[src/rtl/cache_refill_unit.sv]
// Block refill engine: optional dirty write-back, beat-wise fill, one-cycle block commit.
// Define CACHE_REFILL_CRITICAL_WORD_EN to start the fill at the missed word and wrap.
module cache_refill_unit #(
  parameter int asize  = 32,
  parameter int dsize  = 32,
  parameter int bbits  = 5,
  parameter int bsize  = 8 << bbits,
  parameter int nbeats = bsize / dsize
) (
  input  logic             CLK,
  input  logic             RESET,
  input  logic             start,
  input  logic             wb,
  input  logic [asize-1:0] fill_addr,
  input  logic [asize-1:0] wb_addr,
  input  logic [bsize-1:0] wb_block,
  output logic             busy,
  output logic             done,
  output logic [asize-1:0] core_addr,
  output logic [bsize-1:0] block_in,
  output logic             bwrite,
  output logic [asize-1:0] mem_addr,
  output logic             mem_rd,
  output logic             mem_wr,
  output logic [dsize-1:0] mem_wdata,
  input  logic [dsize-1:0] mem_rdata,
  input  logic             mem_ready
);

  localparam int cw = bbits - 2;
  localparam logic [asize-1:0] off_mask = {{(asize-bbits){1'b0}}, {bbits{1'b1}}};

  typedef enum logic [1:0] {
    S_IDLE   = 2'd0,
    S_WB     = 2'd1,
    S_FILL   = 2'd2,
    S_COMMIT = 2'd3
  } state_t;

  state_t           state_q, state_d;
  logic [cw-1:0]    beat_q, beat_d;
  logic [asize-1:0] fill_addr_q, fill_addr_d;
  logic [asize-1:0] wb_addr_q, wb_addr_d;
  logic [bsize-1:0] wb_block_q, wb_block_d;
  logic [bsize-1:0] buf_q, buf_d;

  logic [cw-1:0]    beat_nxt_s;
  logic [cw-1:0]    widx_s;
  logic [cw-1:0]    start_in_s;
  logic [cw-1:0]    start_q_s;
  logic [asize-1:0] addr_sel_s;

  // Fill start beat: the missed word when critical-word-first is enabled, else word 0
  always_comb begin
`ifdef CACHE_REFILL_CRITICAL_WORD_EN
    start_in_s = fill_addr[bbits-1:2];
    start_q_s  = fill_addr_q[bbits-1:2];
`else
    start_in_s = {cw{1'b0}};
    start_q_s  = {cw{1'b0}};
`endif
  end

  // Word 0 is the MSB word, so beat k lives at slice index nbeats-1-k == ~k
  assign widx_s     = ~beat_q;
  assign beat_nxt_s = beat_q + {{(cw-1){1'b0}}, 1'b1};

  // State and datapath registers
  always_ff @(posedge CLK) begin
    if (RESET) begin
      state_q     <= S_IDLE;
      beat_q      <= {cw{1'b0}};
      fill_addr_q <= {asize{1'b0}};
      wb_addr_q   <= {asize{1'b0}};
      wb_block_q  <= {bsize{1'b0}};
      buf_q       <= {bsize{1'b0}};
    end else begin
      state_q     <= state_d;
      beat_q      <= beat_d;
      fill_addr_q <= fill_addr_d;
      wb_addr_q   <= wb_addr_d;
      wb_block_q  <= wb_block_d;
      buf_q       <= buf_d;
    end
  end

  // Next-state, beat counter and buffer update
  always_comb begin
    state_d     = state_q;
    beat_d      = beat_q;
    fill_addr_d = fill_addr_q;
    wb_addr_d   = wb_addr_q;
    wb_block_d  = wb_block_q;
    buf_d       = buf_q;
    case (state_q)
      S_IDLE: begin
        if (start) begin
          fill_addr_d = fill_addr;
          wb_addr_d   = wb_addr;
          wb_block_d  = wb_block;
          if (wb) begin
            state_d = S_WB;
            beat_d  = {cw{1'b0}};
          end else begin
            state_d = S_FILL;
            beat_d  = start_in_s;
          end
        end else begin
          state_d = S_IDLE;
        end
      end
      S_WB: begin
        if (mem_ready) begin
          if (beat_q == {cw{1'b1}}) begin
            state_d = S_FILL;
            beat_d  = start_q_s;
          end else begin
            beat_d  = beat_nxt_s;
          end
        end else begin
          beat_d = beat_q;
        end
      end
      S_FILL: begin
        if (mem_ready) begin
          buf_d[widx_s*dsize +: dsize] = mem_rdata;
          beat_d = beat_nxt_s;
          if (beat_nxt_s == start_q_s) begin
            state_d = S_COMMIT;
          end else begin
            state_d = S_FILL;
          end
        end else begin
          beat_d = beat_q;
        end
      end
      S_COMMIT: begin
        state_d = S_IDLE;
      end
      default: begin
        state_d = S_IDLE;
      end
    endcase
  end

  // Outputs decoded from registered state only; everything is zero outside its phase
  always_comb begin
    addr_sel_s = (state_q == S_WB) ? wb_addr_q : fill_addr_q;
    busy       = 1'b0;
    done       = 1'b0;
    bwrite     = 1'b0;
    core_addr  = {asize{1'b0}};
    block_in   = {bsize{1'b0}};
    mem_addr   = {asize{1'b0}};
    mem_rd     = 1'b0;
    mem_wr     = 1'b0;
    mem_wdata  = {dsize{1'b0}};
    case (state_q)
      S_IDLE: begin
        busy = 1'b0;
      end
      S_WB: begin
        busy      = 1'b1;
        mem_wr    = 1'b1;
        mem_addr  = (addr_sel_s & ~off_mask) | {{(asize-bbits){1'b0}}, beat_q, 2'b00};
        mem_wdata = wb_block_q[widx_s*dsize +: dsize];
      end
      S_FILL: begin
        busy     = 1'b1;
        mem_rd   = 1'b1;
        mem_addr = (addr_sel_s & ~off_mask) | {{(asize-bbits){1'b0}}, beat_q, 2'b00};
      end
      S_COMMIT: begin
        busy      = 1'b1;
        done      = 1'b1;
        bwrite    = 1'b1;
        core_addr = fill_addr_q;
        block_in  = buf_q;
      end
      default: begin
        busy = 1'b0;
      end
    endcase
  end

endmodule

[config.mk]
export PLATFORM = asap7
export DESIGN_NAME = cache_refill_unit
export DESIGN_NICKNAME = d
export VERILOG_FILES = /design/src/rtl/cache_refill_unit.sv
export SDC_FILE = /design/constraint.sdc
export NUM_CORES = 1
export LEC_CHECK = 0
export ABC_AREA = 1
export BUFFER_PORTS_ARGS = -buffer_cell BUFx4_ASAP7_75t_R
export CORE_MARGIN = 1
export CORE_UTILIZATION = 35
export CORNER = TC
export CTS_CLUSTER_SIZE = 30
export DETAILED_ROUTE_END_ITERATION = 7
export SETUP_SLACK_MARGIN = 30.0
export SYNTH_ARGS = -nofsm -noshare
export SYNTH_HDL_FRONTEND = slang
export SYNTH_SLANG_ARGS = --single-unit
[constraint.sdc]
# times in ps, capacitances in fF
create_clock -name CLK -period 270 [get_ports CLK]
set_clock_uncertainty 10 [all_clocks]
set_input_delay 13.5 -clock CLK [delete_from_list [all_inputs] [get_ports CLK]]
set_output_delay 13.5 -clock CLK [all_outputs]
set_load 1 [all_outputs]
# ---- After elaboration in Yosys (flattened, before gate mapping)
# Cells that the tools add are included.
dict set report classes {
  addsub 2
  n_mul 0
  n_div 0
  n_lt_le_gt_ge 0
  eq_ne 8
  n_shift 3
  muxes 22
  bitwise 2
  n_reduce_logical 9
}
# operator count
set ops {}
lappend ops {{256-bit bitwise mux} 1}
lappend ops {{256-bit two-way mux} 1}
lappend ops {{32-bit by 34-bit variable shift with 256-bit output, first input constant} 1}
lappend ops {{256-bit by 9-bit indexed part select with 32-bit output} 1}
lappend ops {{32-bit by 34-bit indexed part select with 256-bit output} 1}
lappend ops {{32-bit two-way mux} 4}
lappend ops {{8-bit negator with 34-bit output} 1}
lappend ops {{32-bit by 5-bit bitwise OR with 32-bit output} 1}
lappend ops {{3-bit two-way mux} 4}
lappend ops {{2-bit two-way mux} 5}
lappend ops {{3-bit case mux with 3 select lines} 1}
lappend ops {{2-bit != test, second input constant} 4}
lappend ops {{2-bit case mux with 4 select lines} 1}
lappend ops {{2-bit equality test, second input constant} 2}
lappend ops {{1-bit two-way mux} 4}
lappend ops {{2-bit AND reduction} 2}
lappend ops {{4-bit AND reduction} 1}
lappend ops {{3-bit by 1-bit adder with 3-bit output, second input constant} 1}
lappend ops {{3-bit equality test, second input constant} 1}
lappend ops {{3-bit logical NOT} 1}
lappend ops {{3-bit inverter} 1}
lappend ops {{3-bit AND reduction} 1}
lappend ops {{3-bit nonzero test} 1}
lappend ops {{3-bit OR reduction} 1}
lappend ops {{4 further kinds} 4}
dict set report word_totals {
  reg_bits 581
  latch_bits 0
  ram_bits 0
  mem_bits_ro 0
  inputBits 357
  output_inout_bits 357
  word_cells 52
  memories 0
}

# ---- Logic depth before layout (Yosys ltp)
# Gate-level depths: netlist of the first run.
dict set report depth {
  depth_word 5
  mapped_depth 9
  ltp_nobuf 6
}

# ---- Worst setup path after synthesis of the first run
# OpenSTA, ideal clock, no wires.
dict set report synth_timing {
  path_type {register -> output}
  from {reg beat_q[0]}
  to {out mem_wdata[10]}
  arrival_time_ps 238.1
  t_required_ps 246.5
  path_slack_ps 8.4
  path_stages_with_launch 8
  n_path_buf 3
  cell_sequence {DFFHQNx1 -> BUFx4f -> NAND2x2 -> BUFx3 -> BUFx2 -> OAI21x1 -> OAI21x1 -> AOI21x1}
}
dict set report synth_between {
  elab_chain_len 3
}
# element line_no
set synth_rtl {}
lappend synth_rtl {{from (decl)} 41} ;# logic [cw-1:0] beat_q, beat_d;
lappend synth_rtl {{from (signal assigned)} 72} ;# beat_q <= {cw{1'b0}};
lappend synth_rtl {{from (signal assigned)} 79} ;# beat_q <= beat_d;
lappend synth_rtl {{3-bit inverter} 65} ;# assign widx_s = ~beat_q;
lappend synth_rtl {{256-bit by 9-bit indexed part select with 32-bit output} 166} ;# mem_wdata = wb_block_q[widx_s*dsize +: dsize];
lappend synth_rtl {{32-bit two-way mux} 158} ;# case (state_q)
lappend synth_rtl {{to (decl)} 25} ;# output logic [dsize-1:0] mem_wdata,
# No other way between the ends.

# ---- Final worst setup path of the first run
dict set report layout_timing {
  from {reg beat_q[1]}
  to {out mem_wdata[19]}
}
# The elaborated chain is that of the path after synthesis.

==> results of run 1 <==
## what timing repair did
action                                 4_1_cts  5_1_grt
gates cloned                                38       17
hold buffers                               921      396
gates resized for setup                    634      504
pin swaps                                   67       83
setup buffers                               35       47
setup endpoints to repair                  930      931
endpoints found under the hold margin      441      208
## through the flow
step | setup TNS (ps) | hold slack, ps | total power [uW] | std cells
3_5_place_dp | -2601 | 29.74 | 5498 | 4468
6_report | -43851 | 6.934 | 8186 | 5984
2_1_floorplan | 0 | -1.791 | 4972 | 3535
5_1_grt | -51801 | 0.2379 | 8361 | 5984
3_3_place_gp | -2098 | 29.72 | 5496 | 4468
4_1_cts | -38227 | -24.91 | 7881 | 5524
## worst min-delay path by stage
stage                             start         endpoint  slack (ps)  depth (start not counted)
after floorplan                   RESET        beat_q[1]          -2                          1
after global placement            RESET       state_q[1]          30                          2
after detailed placement          RESET       state_q[0]          30                          2
after CTS                 wb_block[242]  wb_block_q[242]         -25                          4
after global routing      wb_block[144]  wb_block_q[144]         0.2                          6
final                     wb_block[144]  wb_block_q[144]           7                          6
## power by group
part	internal [uW]	switching (uW)
sequential	3040	169
clock	1080	982
combinational	1430	1490
total	5550	2640
## critical path, cell delays in order, from the launching register on
cell	delay, ps
DFFHQNx1	62
BUFx6f	27
INVx8	9
NOR2x2	19
BUFx10	32
NAND2x1	24
NAND2x1	14
OAI21x1	21
AOI21x1	17
BUFx4	29
## flip-flops by register name, summed over array words and instances, names as in the netlist
| name | count |
|---|---|
| buf_q | 256 |
| fill_addr_q | 32 |
| wb_block_q | 256 |
| beat_q | 3 |
| wb_addr_q | 27 |
| state_q | 2 |
## routing by layer
metal  GRT usage [%]  vias to the layer above
M7           0.04466                        -
M6          0.004539                        2
M5             2.526                        6
M4             3.302                      543
M3             25.87                     3048
M2             28.93                    22160
M1                 -                    15440
## placed cells by master (no fill, tap or decap)
cell,n
NOR3x1,1
BUFx3,107
OAI22x1,59
INVx8,3
BUFx8,5
AND2x6,1
BUFx12f,82
DFFHQNx1,574
OA21x2,398
AND2x2,23
BUFx10,8
NAND2x2,43
AO21x1,33
DFFHQNx2,2
BUFx6f,377
AOI21x1,76
BUFx24,6
BUFx4,403
OR2x2,6
INVx1,488
BUFx4f,64
INVx2,2
INVx6,4
NAND2x1,360
INVx5,3
TIELOx1,2
INVx3,4
NOR2x2,15
NAND3x2,1
AND3x1,224
BUFx2,1319
OA211x2,116
BUFx16f,33
NOR2x1,233
AND2x4,271
INVx4,1
OAI21x1,314
## cell families after synthesis
logic type             count (synthesis)  synth area share, %
and+or+nand+nor                     1178                24.26
AOI/OAI and AO/OA                    996                25.87
buffers and inverters                783                10.76
other                                  1              0.01018
DFF                                  576                39.10
## area by class of cell
type / count / area, sq um
Clock buffer: 52 / 13.71
Fill cell: 5404 / 538.2
Sequential cell: 576 / 168.0
Timing Repair Buffer: 2352 / 232.6
Inverter: 495 / 22.02
Tie cell: 2 / 0.08748
Clock inverter: 10 / 1.035
Tap cell: 323 / 9.419
Multi-Input combinational cell: 2174 / 233.7
==> flow_metrics.env, run 1 <==
export IMPL_status="finished with violations"
export IMPL_violations="negative setup slack"
export IMPL_grt_usage_pct=12.49
export IMPL_worst_pin_slew_ps=220.7
export IMPL_path_max_fanout=17
export IMPL_synth_most_common_cell="DFFHQNx1"
export IMPL_p_per_area_mw_per_mm2=12030
export IMPL_dr_wl_m3_um=8001
export IMPL_clockRootBuffer="BUFx8"
export IMPL_start_util_pct=35.25
export IMPL_yosys_warnings=1
export IMPL_period_minus_slack_ps=390.0
export IMPL_boundaryPins=714
export IMPL_yosysTopAreaCellShare_pct=39.10
export IMPL_postPlaceCellArea_sq_um=511.6
export IMPL_endpoint="mem_wdata[19]"
export IMPL_slew_headroom_pct=31.04
export IMPL_core_area_sq_mm=0.001219
export IMPL_fin_area_sq_um=680.6
export IMPL_dp_final_hpwl_um=10240
export IMPL_drc=0
export IMPL_yosys_register_bits=576
export IMPL_die_w_um=37.03
export IMPL_ys_seq_area_share_pct=39.10
export IMPL_top_layer="M7"
export IMPL_vias=41200
export IMPL_gp_congestion=0.5972
export IMPL_final_period_utilization_pct=144.4
export IMPL_synth_common_cells="576 x DFFHQNx1, 489 x INVx1, 398 x NAND2x1, 398 x OA21x2, 314 x OAI21x1"
export IMPL_finish_utilization_pct=55.84
export IMPL_hold_violations=0
export IMPL_clkSinkCount=576
export IMPL_cap_violations=0
export IMPL_drive_gt1_share_pct=58.24
export IMPL_crit_start="beat_q[1]"
export IMPL_drv_slew=0
export IMPL_synth_top_cell_by_area="DFFHQNx1"
export IMPL_io_buffer_count=706
export IMPL_grt_pass1_vias=34110
export IMPL_cts_buffers=35
export IMPL_rsz0062_at_grt="true"
export IMPL_place_ws_ps=-22.10
export IMPL_cp_end_kind="output port"
export IMPL_clk_pin_slew_worst_paths_ps=19
export IMPL_max_freq_mhz=2564
export IMPL_synth_area_top_cells="DFFHQNx1 39%, OA21x2 9.5%, OAI21x1 8.5%"
export IMPL_die_h_um=37.03
export IMPL_viasPerCell=6.885
export IMPL_syn_avg_cell_area_sq_um=0.1216
export IMPL_grt_overflow_total=0
export IMPL_grt_first_pass_wirelength_um=20970
export IMPL_post_drt_wl_per_cell_um=2.716
export IMPL_critPathArrivalTime_ps=366
export IMPL_fin_ws_ps=-120.0
export IMPL_syn_to_final_growth_pct=58.44
export IMPL_crit_required_ps=247
export IMPL_path_class="reg -> out"
export IMPL_r2r_end="buf_q[130]"
export IMPL_grt_max_degree=99
export IMPL_ys_dominant_reg_cell="DFFHQNx1"
export IMPL_peakVddDrop_mv=6.071
export IMPL_hold_class="in -> reg"
export IMPL_reg2reg_depth=11
export IMPL_r2r_start="beat_q[0]"
export IMPL_ys_types=29
export IMPL_fin_nets=5993
export IMPL_std_cell_rows=129
export IMPL_netlist_area_sq_um=429.6
export IMPL_drt_total_wl_um=16260
export IMPL_die_area_sq_mm=0.001371
export IMPL_cts_tree="built"
export IMPL_setup_viol=917
export IMPL_htree_levels=2
export IMPL_drt_antenna_violating_nets=0
export IMPL_netlist_instances=3534
export IMPL_diodes=0
export IMPL_clockBufferDepth=3
export IMPL_clk_latency_ps=98
export IMPL_firstDrtPassIters=4
export IMPL_first_iter_violations=690
export IMPL_m4WireLength_um=1813
export IMPL_m2Wirelength_um=5687
export IMPL_r2r_setup_slack_ps=-66
export IMPL_async_flop_share_pct=0
export IMPL_worstSetupStartpointType="flop"
export IMPL_cellLeakagePower_uw=0.8095
Note: power is estimated with default switching activity, not from simulation.
==> run 2, diff against run 1 <==
- CORE_ASPECT_RATIO: not set -> 1.2
- CORE_UTILIZATION: 35 -> 50
- PLACE_DENSITY: not set -> 0.78
==> flow_metrics.env, run 2 (same netlist as run 1, synthesis figures left out) <==
export IMPL_worst_pin_slew_ps=155.4
export IMPL_diodes=0
export IMPL_start_util_pct=50.44
export IMPL_clk_latency_ps=107
export IMPL_clockRootBuffer="BUFx8"
export IMPL_critPathArrivalTime_ps=388
export IMPL_slew_headroom_pct=51.44
export IMPL_nFillCells=2309
export IMPL_cts_tree="built"
export IMPL_hold_violations=0
export IMPL_peakVddDrop_mv=6.819
export IMPL_max_freq_mhz=2428
export IMPL_reg_largest_list="buf_q (256), wb_block_q (256), fill_addr_q (32)"
export IMPL_core_area_sq_um=851.6
export IMPL_fin_nets=6046
export IMPL_cellLeakagePower_uw=0.8117
export IMPL_path_class="reg -> out"
export IMPL_dr_wl_m3_um=9075
export IMPL_violations="negative setup slack"
export IMPL_hold_class="in -> reg"
export IMPL_firstDrtPassIters=5
export IMPL_grt_first_pass_wirelength_um=22170
export IMPL_drv_slew=0
export IMPL_drive_gt1_share_pct=58.18
export IMPL_drt_total_wl_um=18770
export IMPL_place_ws_ps=-14.71
export IMPL_clk_pin_slew_worst_paths_ps=25
export IMPL_cap_violations=0
export IMPL_worstSetupStartpointType="flop"
export IMPL_p_per_area_mw_per_mm2=11990
export IMPL_rsz0062_at_grt="true"
export IMPL_syn_to_final_growth_pct=59.03
export IMPL_crit_required_ps=247
export IMPL_multiInputGateArea_sq_um=233.5
export IMPL_io_buffer_count=706
export IMPL_period_minus_slack_ps=411.9
export IMPL_post_drt_wl_per_cell_um=3.123
export IMPL_grt_usage_pct=18.18
export IMPL_dp_final_hpwl_um=9375
export IMPL_std_cell_rows=118
export IMPL_boundaryPins=714
export IMPL_grt_pass1_vias=36860
export IMPL_final_period_utilization_pct=152.6
export IMPL_cp_end_kind="output port"
export IMPL_mostFrequentLayoutCell="BUFx2"
export IMPL_regArea_sq_um=168.0
export IMPL_fin_ws_ps=-141.9
export IMPL_clockBufferDepth=3
export IMPL_gp_congestion=0.6154
export IMPL_path_max_fanout=15
export IMPL_cts_buffers=31
export IMPL_clkSinkCount=576
export IMPL_m4WireLength_um=2983
export IMPL_first_iter_violations=1205
export IMPL_drt_antenna_violating_nets=0
export IMPL_m2Wirelength_um=4967
export IMPL_vias=45500
export IMPL_placed_cells=4442
export IMPL_htree_levels=1
export IMPL_drc=0
export IMPL_layout_common_cells="1411 x BUFx2, 575 x DFFHQNx1, 488 x INVx1"
export IMPL_die_h_um=34.11
export IMPL_grt_max_degree=90
export IMPL_grt_overflow_total=0
export IMPL_status="finished with violations"
export IMPL_setup_viol=882
export IMPL_die_area_sq_um=980.8
export IMPL_final_cells=6009
export IMPL_viasPerCell=7.572
export IMPL_die_w_um=28.76
## run 2: worst paths after layout
path | cells past startpoint | from | slack [ps] | to
setup / recovery | 9 | beat_q[0] | -142 | mem_wdata[8]
hold / removal | 6 | wb_block[129] | 4 | wb_block_q[129]
setup reg to reg | 8 | beat_q[1] | -60 | buf_q[130]
hold reg to reg | 3 | buf_q[168] | 58 | buf_q[168]
## run 2: layer usage
metal	track usage, %	part of all wire, %	vias up
M7	0	0.19	-
M6	0	0.22	8
M5	7.034	8.9	60
M4	6.397	16	1129
M3	38.88	48	5545
M2	36.22	26	23210
M1	-	-	15540
## run 2: timing repair
action                                 4_1_cts  5_1_grt
resized for setup                          869      280
hold buffers                               917      492
endpoints found under the hold margin      573      246
setup buffers                               46       18
cloned                                      33        4
pin swaps                                   30       17
setup endpoints to repair                  920      931
## run 2: final cells by class
type                       instances  area share [%]
timing repair buffer            2409           34.73
multi-input combinational       2174           34.18
sequential                       576           24.59
inverter                         495           3.216
clock buffer                      47           1.823
tap                              296           1.263
clock inverter                    10          0.1857
tie                                2         0.01281
## run 2: through the flow
stage	area, sq um	hold slack (ps)	power (uW)	util (%)	TNS [ps]
2_1_floorplan	433.3	-1.791	4972	-	0
3_5_place_dp	512.3	31.16	5469	60.16	-296.7
4_1_cts	634.8	-32.73	7720	74.54	-36100
6_report	683.2	3.800	8191	80.22	-40976
5_1_grt	683.2	-1.307	8261	80.22	-45398
3_3_place_gp	512.3	30.94	5459	60.16	-181.1
## run 2: report_power, final
part / total, uW / internal, uW / leakage, uW / switching [uW]
Clock: 1960 / 990 / 0.0207 / 974
Combinational: 2980 / 1400 / 0.662 / 1580
Sequential: 3240 / 3030 / 0.129 / 216
Total: 8190 / 5420 / 0.812 / 2770
## run 2: worst max-delay path, stage by stage (launching register included)
cell and delay (ps):
DFFHQNx1 57, BUFx6f 25, BUFx4f 23, NOR2x2 23, BUFx12f 30, NAND2x1 19, NAND2x1 13, OAI21x1 25
AOI21x1 22, BUFx4 32
==> run 3, diff against run 2 <==
- ABC_AREA: 1 -> 0
- PLACE_DENSITY: 0.78 -> 0.79
==> flow_metrics.env, run 3 <==
export IMPL_worst_pin_slew_ps=154.2
export IMPL_cts_buffers=29
export IMPL_viasPerCell=7.973
export IMPL_boundaryPins=714
export IMPL_synth_area_top_cells="DFFHQNx1 44%, OA211x2 20%, NAND2x1 9.1%"
export IMPL_die_h_um=32.23
export IMPL_yosys_register_bits=576
export IMPL_ys_seq_area_share_pct=44.11
export IMPL_path_cells="BUFx6f > INVx3 > BUFx6f > AOI21x1 > AO221x1 > OA211x2 > BUFx6f"
export IMPL_setup_viol=930
export IMPL_cp_buffers_inverters=4
export IMPL_cp_end_kind="output port"
export IMPL_vias=40730
export IMPL_ys_types=33
export IMPL_reg_largest_list="buf_q (256), wb_block_q (256), fill_addr_q (32)"
export IMPL_yosysTopAreaCellShare_pct=44.11
export IMPL_fin_area_sq_um=631.4
export IMPL_postPlaceCellArea_sq_um=469.6
export IMPL_cap_violations=0
export IMPL_drc=0
export IMPL_crit_slowest_cell="DFFHQNx3"
export IMPL_status="finished with violations"
export IMPL_layout_common_cells="1219 x BUFx2, 649 x OA211x2, 573 x DFFHQNx1"
export IMPL_netlist_instances=2870
export IMPL_clkSinkCount=576
export IMPL_netlist_area_sq_um=380.8
export IMPL_r2r_start="beat_q[1]"
export IMPL_cp_num_cells=7
export IMPL_std_cell_rows=111
export IMPL_synth_most_common_cell="OA211x2"
export IMPL_fin_setup_tns_ps=-56732
export IMPL_clk_latency_ps=103
export IMPL_post_drt_wl_per_cell_um=3.323
export IMPL_slew_headroom_pct=51.82
export IMPL_mostFrequentLayoutCell="BUFx2"
export IMPL_yosys_warnings=1
export IMPL_grt_first_pass_wirelength_um=19770
export IMPL_first_iter_violations=1410
export IMPL_r2r_end="buf_q[196]"
export IMPL_cpMostUsedCell="BUFx6f"
export IMPL_clk_pin_slew_worst_paths_ps=22
export IMPL_clockBufferDepth=3
export IMPL_gp_congestion=0.6010
export IMPL_drt_antenna_violating_nets=0
export IMPL_htree_levels=1
export IMPL_cts_tree="built"
export IMPL_async_flop_share_pct=0
export IMPL_p_per_area_mw_per_mm2=9632
export IMPL_diodes=0
export IMPL_clockRootBuffer="BUFx8"
export IMPL_die_w_um=27.19
export IMPL_rsz0062_at_grt="true"
export IMPL_m4WireLength_um=2564
export IMPL_grt_pass1_vias=33110
export IMPL_cellLeakagePower_uw=0.7453
export IMPL_peakVddDrop_mv=8.581
export IMPL_syn_avg_cell_area_sq_um=0.1327
export IMPL_io_buffer_count=706
export IMPL_grt_max_degree=115
export IMPL_core_area_sq_um=754.2
export IMPL_grt_overflow_total=0
export IMPL_violations="negative setup slack"
export IMPL_fin_nets=5168
export IMPL_max_freq_mhz=2396
export IMPL_drt_total_wl_um=16980
export IMPL_dp_final_hpwl_um=8330
export IMPL_endpoint="mem_wdata[8]"
export IMPL_drive_gt1_share_pct=73.85
export IMPL_place_ws_ps=-47.44
export IMPL_synth_top_cell_by_area="DFFHQNx1"
export IMPL_dr_wl_m3_um=8715
export IMPL_hold_class="in -> reg"
export IMPL_hp_start="mem_rdata[6]"
export IMPL_start_util_pct=50.49
export IMPL_firstDrtPassIters=5
export IMPL_slowest_delay_ps=90
export IMPL_ys_dominant_reg_cell="DFFHQNx1"
export IMPL_period_minus_slack_ps=417.3
export IMPL_die_area_sq_um=876.3
export IMPL_synth_common_cells="649 x OA211x2, 576 x DFFHQNx1, 398 x NAND2x1"
export IMPL_nFillCells=1980
export IMPL_hold_violations=0
export IMPL_path_class="reg -> out"
export IMPL_r2r_setup_slack_ps=-63
export IMPL_m2Wirelength_um=4279
export IMPL_drv_slew=0
export IMPL_crit_start="beat_q[1]"
export IMPL_critPathTopFamily="compound AO/OA/AOI/OAI gates"
export IMPL_fin_ws_ps=-147.3
export IMPL_final_period_utilization_pct=154.6
export IMPL_reg2reg_depth=7
export IMPL_path_max_fanout=10
export IMPL_crit_required_ps=247
export IMPL_syn_to_final_growth_pct=65.83
export IMPL_worstSetupStartpointType="flop"
export IMPL_grt_usage_pct=17.95
export IMPL_critPathArrivalTime_ps=394
run 3: cell types whose count changed in the layout (fill, tap and decap cells not counted), moves of 209 or more:
| cell | change |
|---|---|
| OAI21x1 | -314 |
| INVx1 | -252 |
| AND2x4 | -227 |
| NOR2x2 | +218 |
| NOR2x1 | -225 |
| OA21x2 | -396 |
| OA211x2 | +533 |
| AND3x1 | -209 |
run 3: kinds of logic (layout without fill, tap and decap cells):
| family | after synthesis | after routing | share of synthesized area (%) |
|---|---|---|---|
| AO/OA/AOI/OAI | 795 | 795 | 24.94 |
| XOR/XNOR | 2 | 2 | 0.08424 |
| buffers and inverters | 530 | 2489 | 8.508 |
| flip-flops | 576 | 576 | 44.11 |
| other | 1 | 2 | 0.01149 |
| AND/OR/NAND/NOR | 966 | 966 | 22.34 |
run 3: area by class of cell:
cell class              instances  area, sq um  share of cell area [%]
clock buffers                  45        11.40                   1.806
clock inverters                 5       0.4228                 0.06696
inverters                     245        11.07                   1.753
multi-input cells            1763        207.4                   32.85
flip-flops and latches        576        168.0                   26.61
well taps                     278        8.106                   1.284
tie cells                       2      0.08748                 0.01385
repair buffers               2194        224.9                   35.62
run 3: what timing repair did:
item                                    in CTS  in global routing
setup buffers                               27                 28
hold buffers                               769                445
hold endpoints to repair                   576                308
pin swaps                                   23                 46
cloned                                      34                 27
gates resized for setup                    987                296
endpoints found under the setup margin     929                931
run 3: worst reg2reg max path: stages (launching register included):
cell and delay, ps:
DFFHQNx3 84, BUFx3 35, NAND2x1 18, OR5x1 53
BUFx6f 28, BUFx6f 45, NAND2x2 13, OA211x2 28
run 3: stage by stage:
step	hold WS, ps	std cells	total power, uW	util (%)
after floorplan	-1.791	2871	3534	-
after global placement	28.96	3728	3802	62.27
after detailed placement	29.17	3728	3815	62.27
after CTS	-34.85	4608	5727	77.05
after global routing	0.9824	5108	6135	83.72
final	5.730	5108	6082	83.72
run 3: layer usage:
metal / vias up / GRT usage, % / part of all wire [%]
M7: - / 0 / 0.25
M6: 12 / 0 / 0.035
M5: 18 / 6.544 / 8.0
M4: 970 / 5.140 / 15
M3: 4904 / 39.02 / 51
M2: 21150 / 36.45 / 25
M1: 13680 / - / -
run 3: how the worst min path moves through the flow:
stage / to / cells past startpoint / slack (ps)
floorplan: beat_q[1] / 1 / -2
global placement: beat_q[1] / 2 / 29
detailed placement: beat_q[1] / 2 / 29
CTS: wb_block_q[65] / 4 / -35
global route: buf_q[197] / 5 / 1
finish: buf_q[70] / 5 / 6
run 3: report_power, final:
group          internal (uW)  leakage (uW)  switching, uW
logic                    816         0.599            611
clock network            887        0.0180            906
registers               2730         0.129            132
total                   4430         0.745           1650
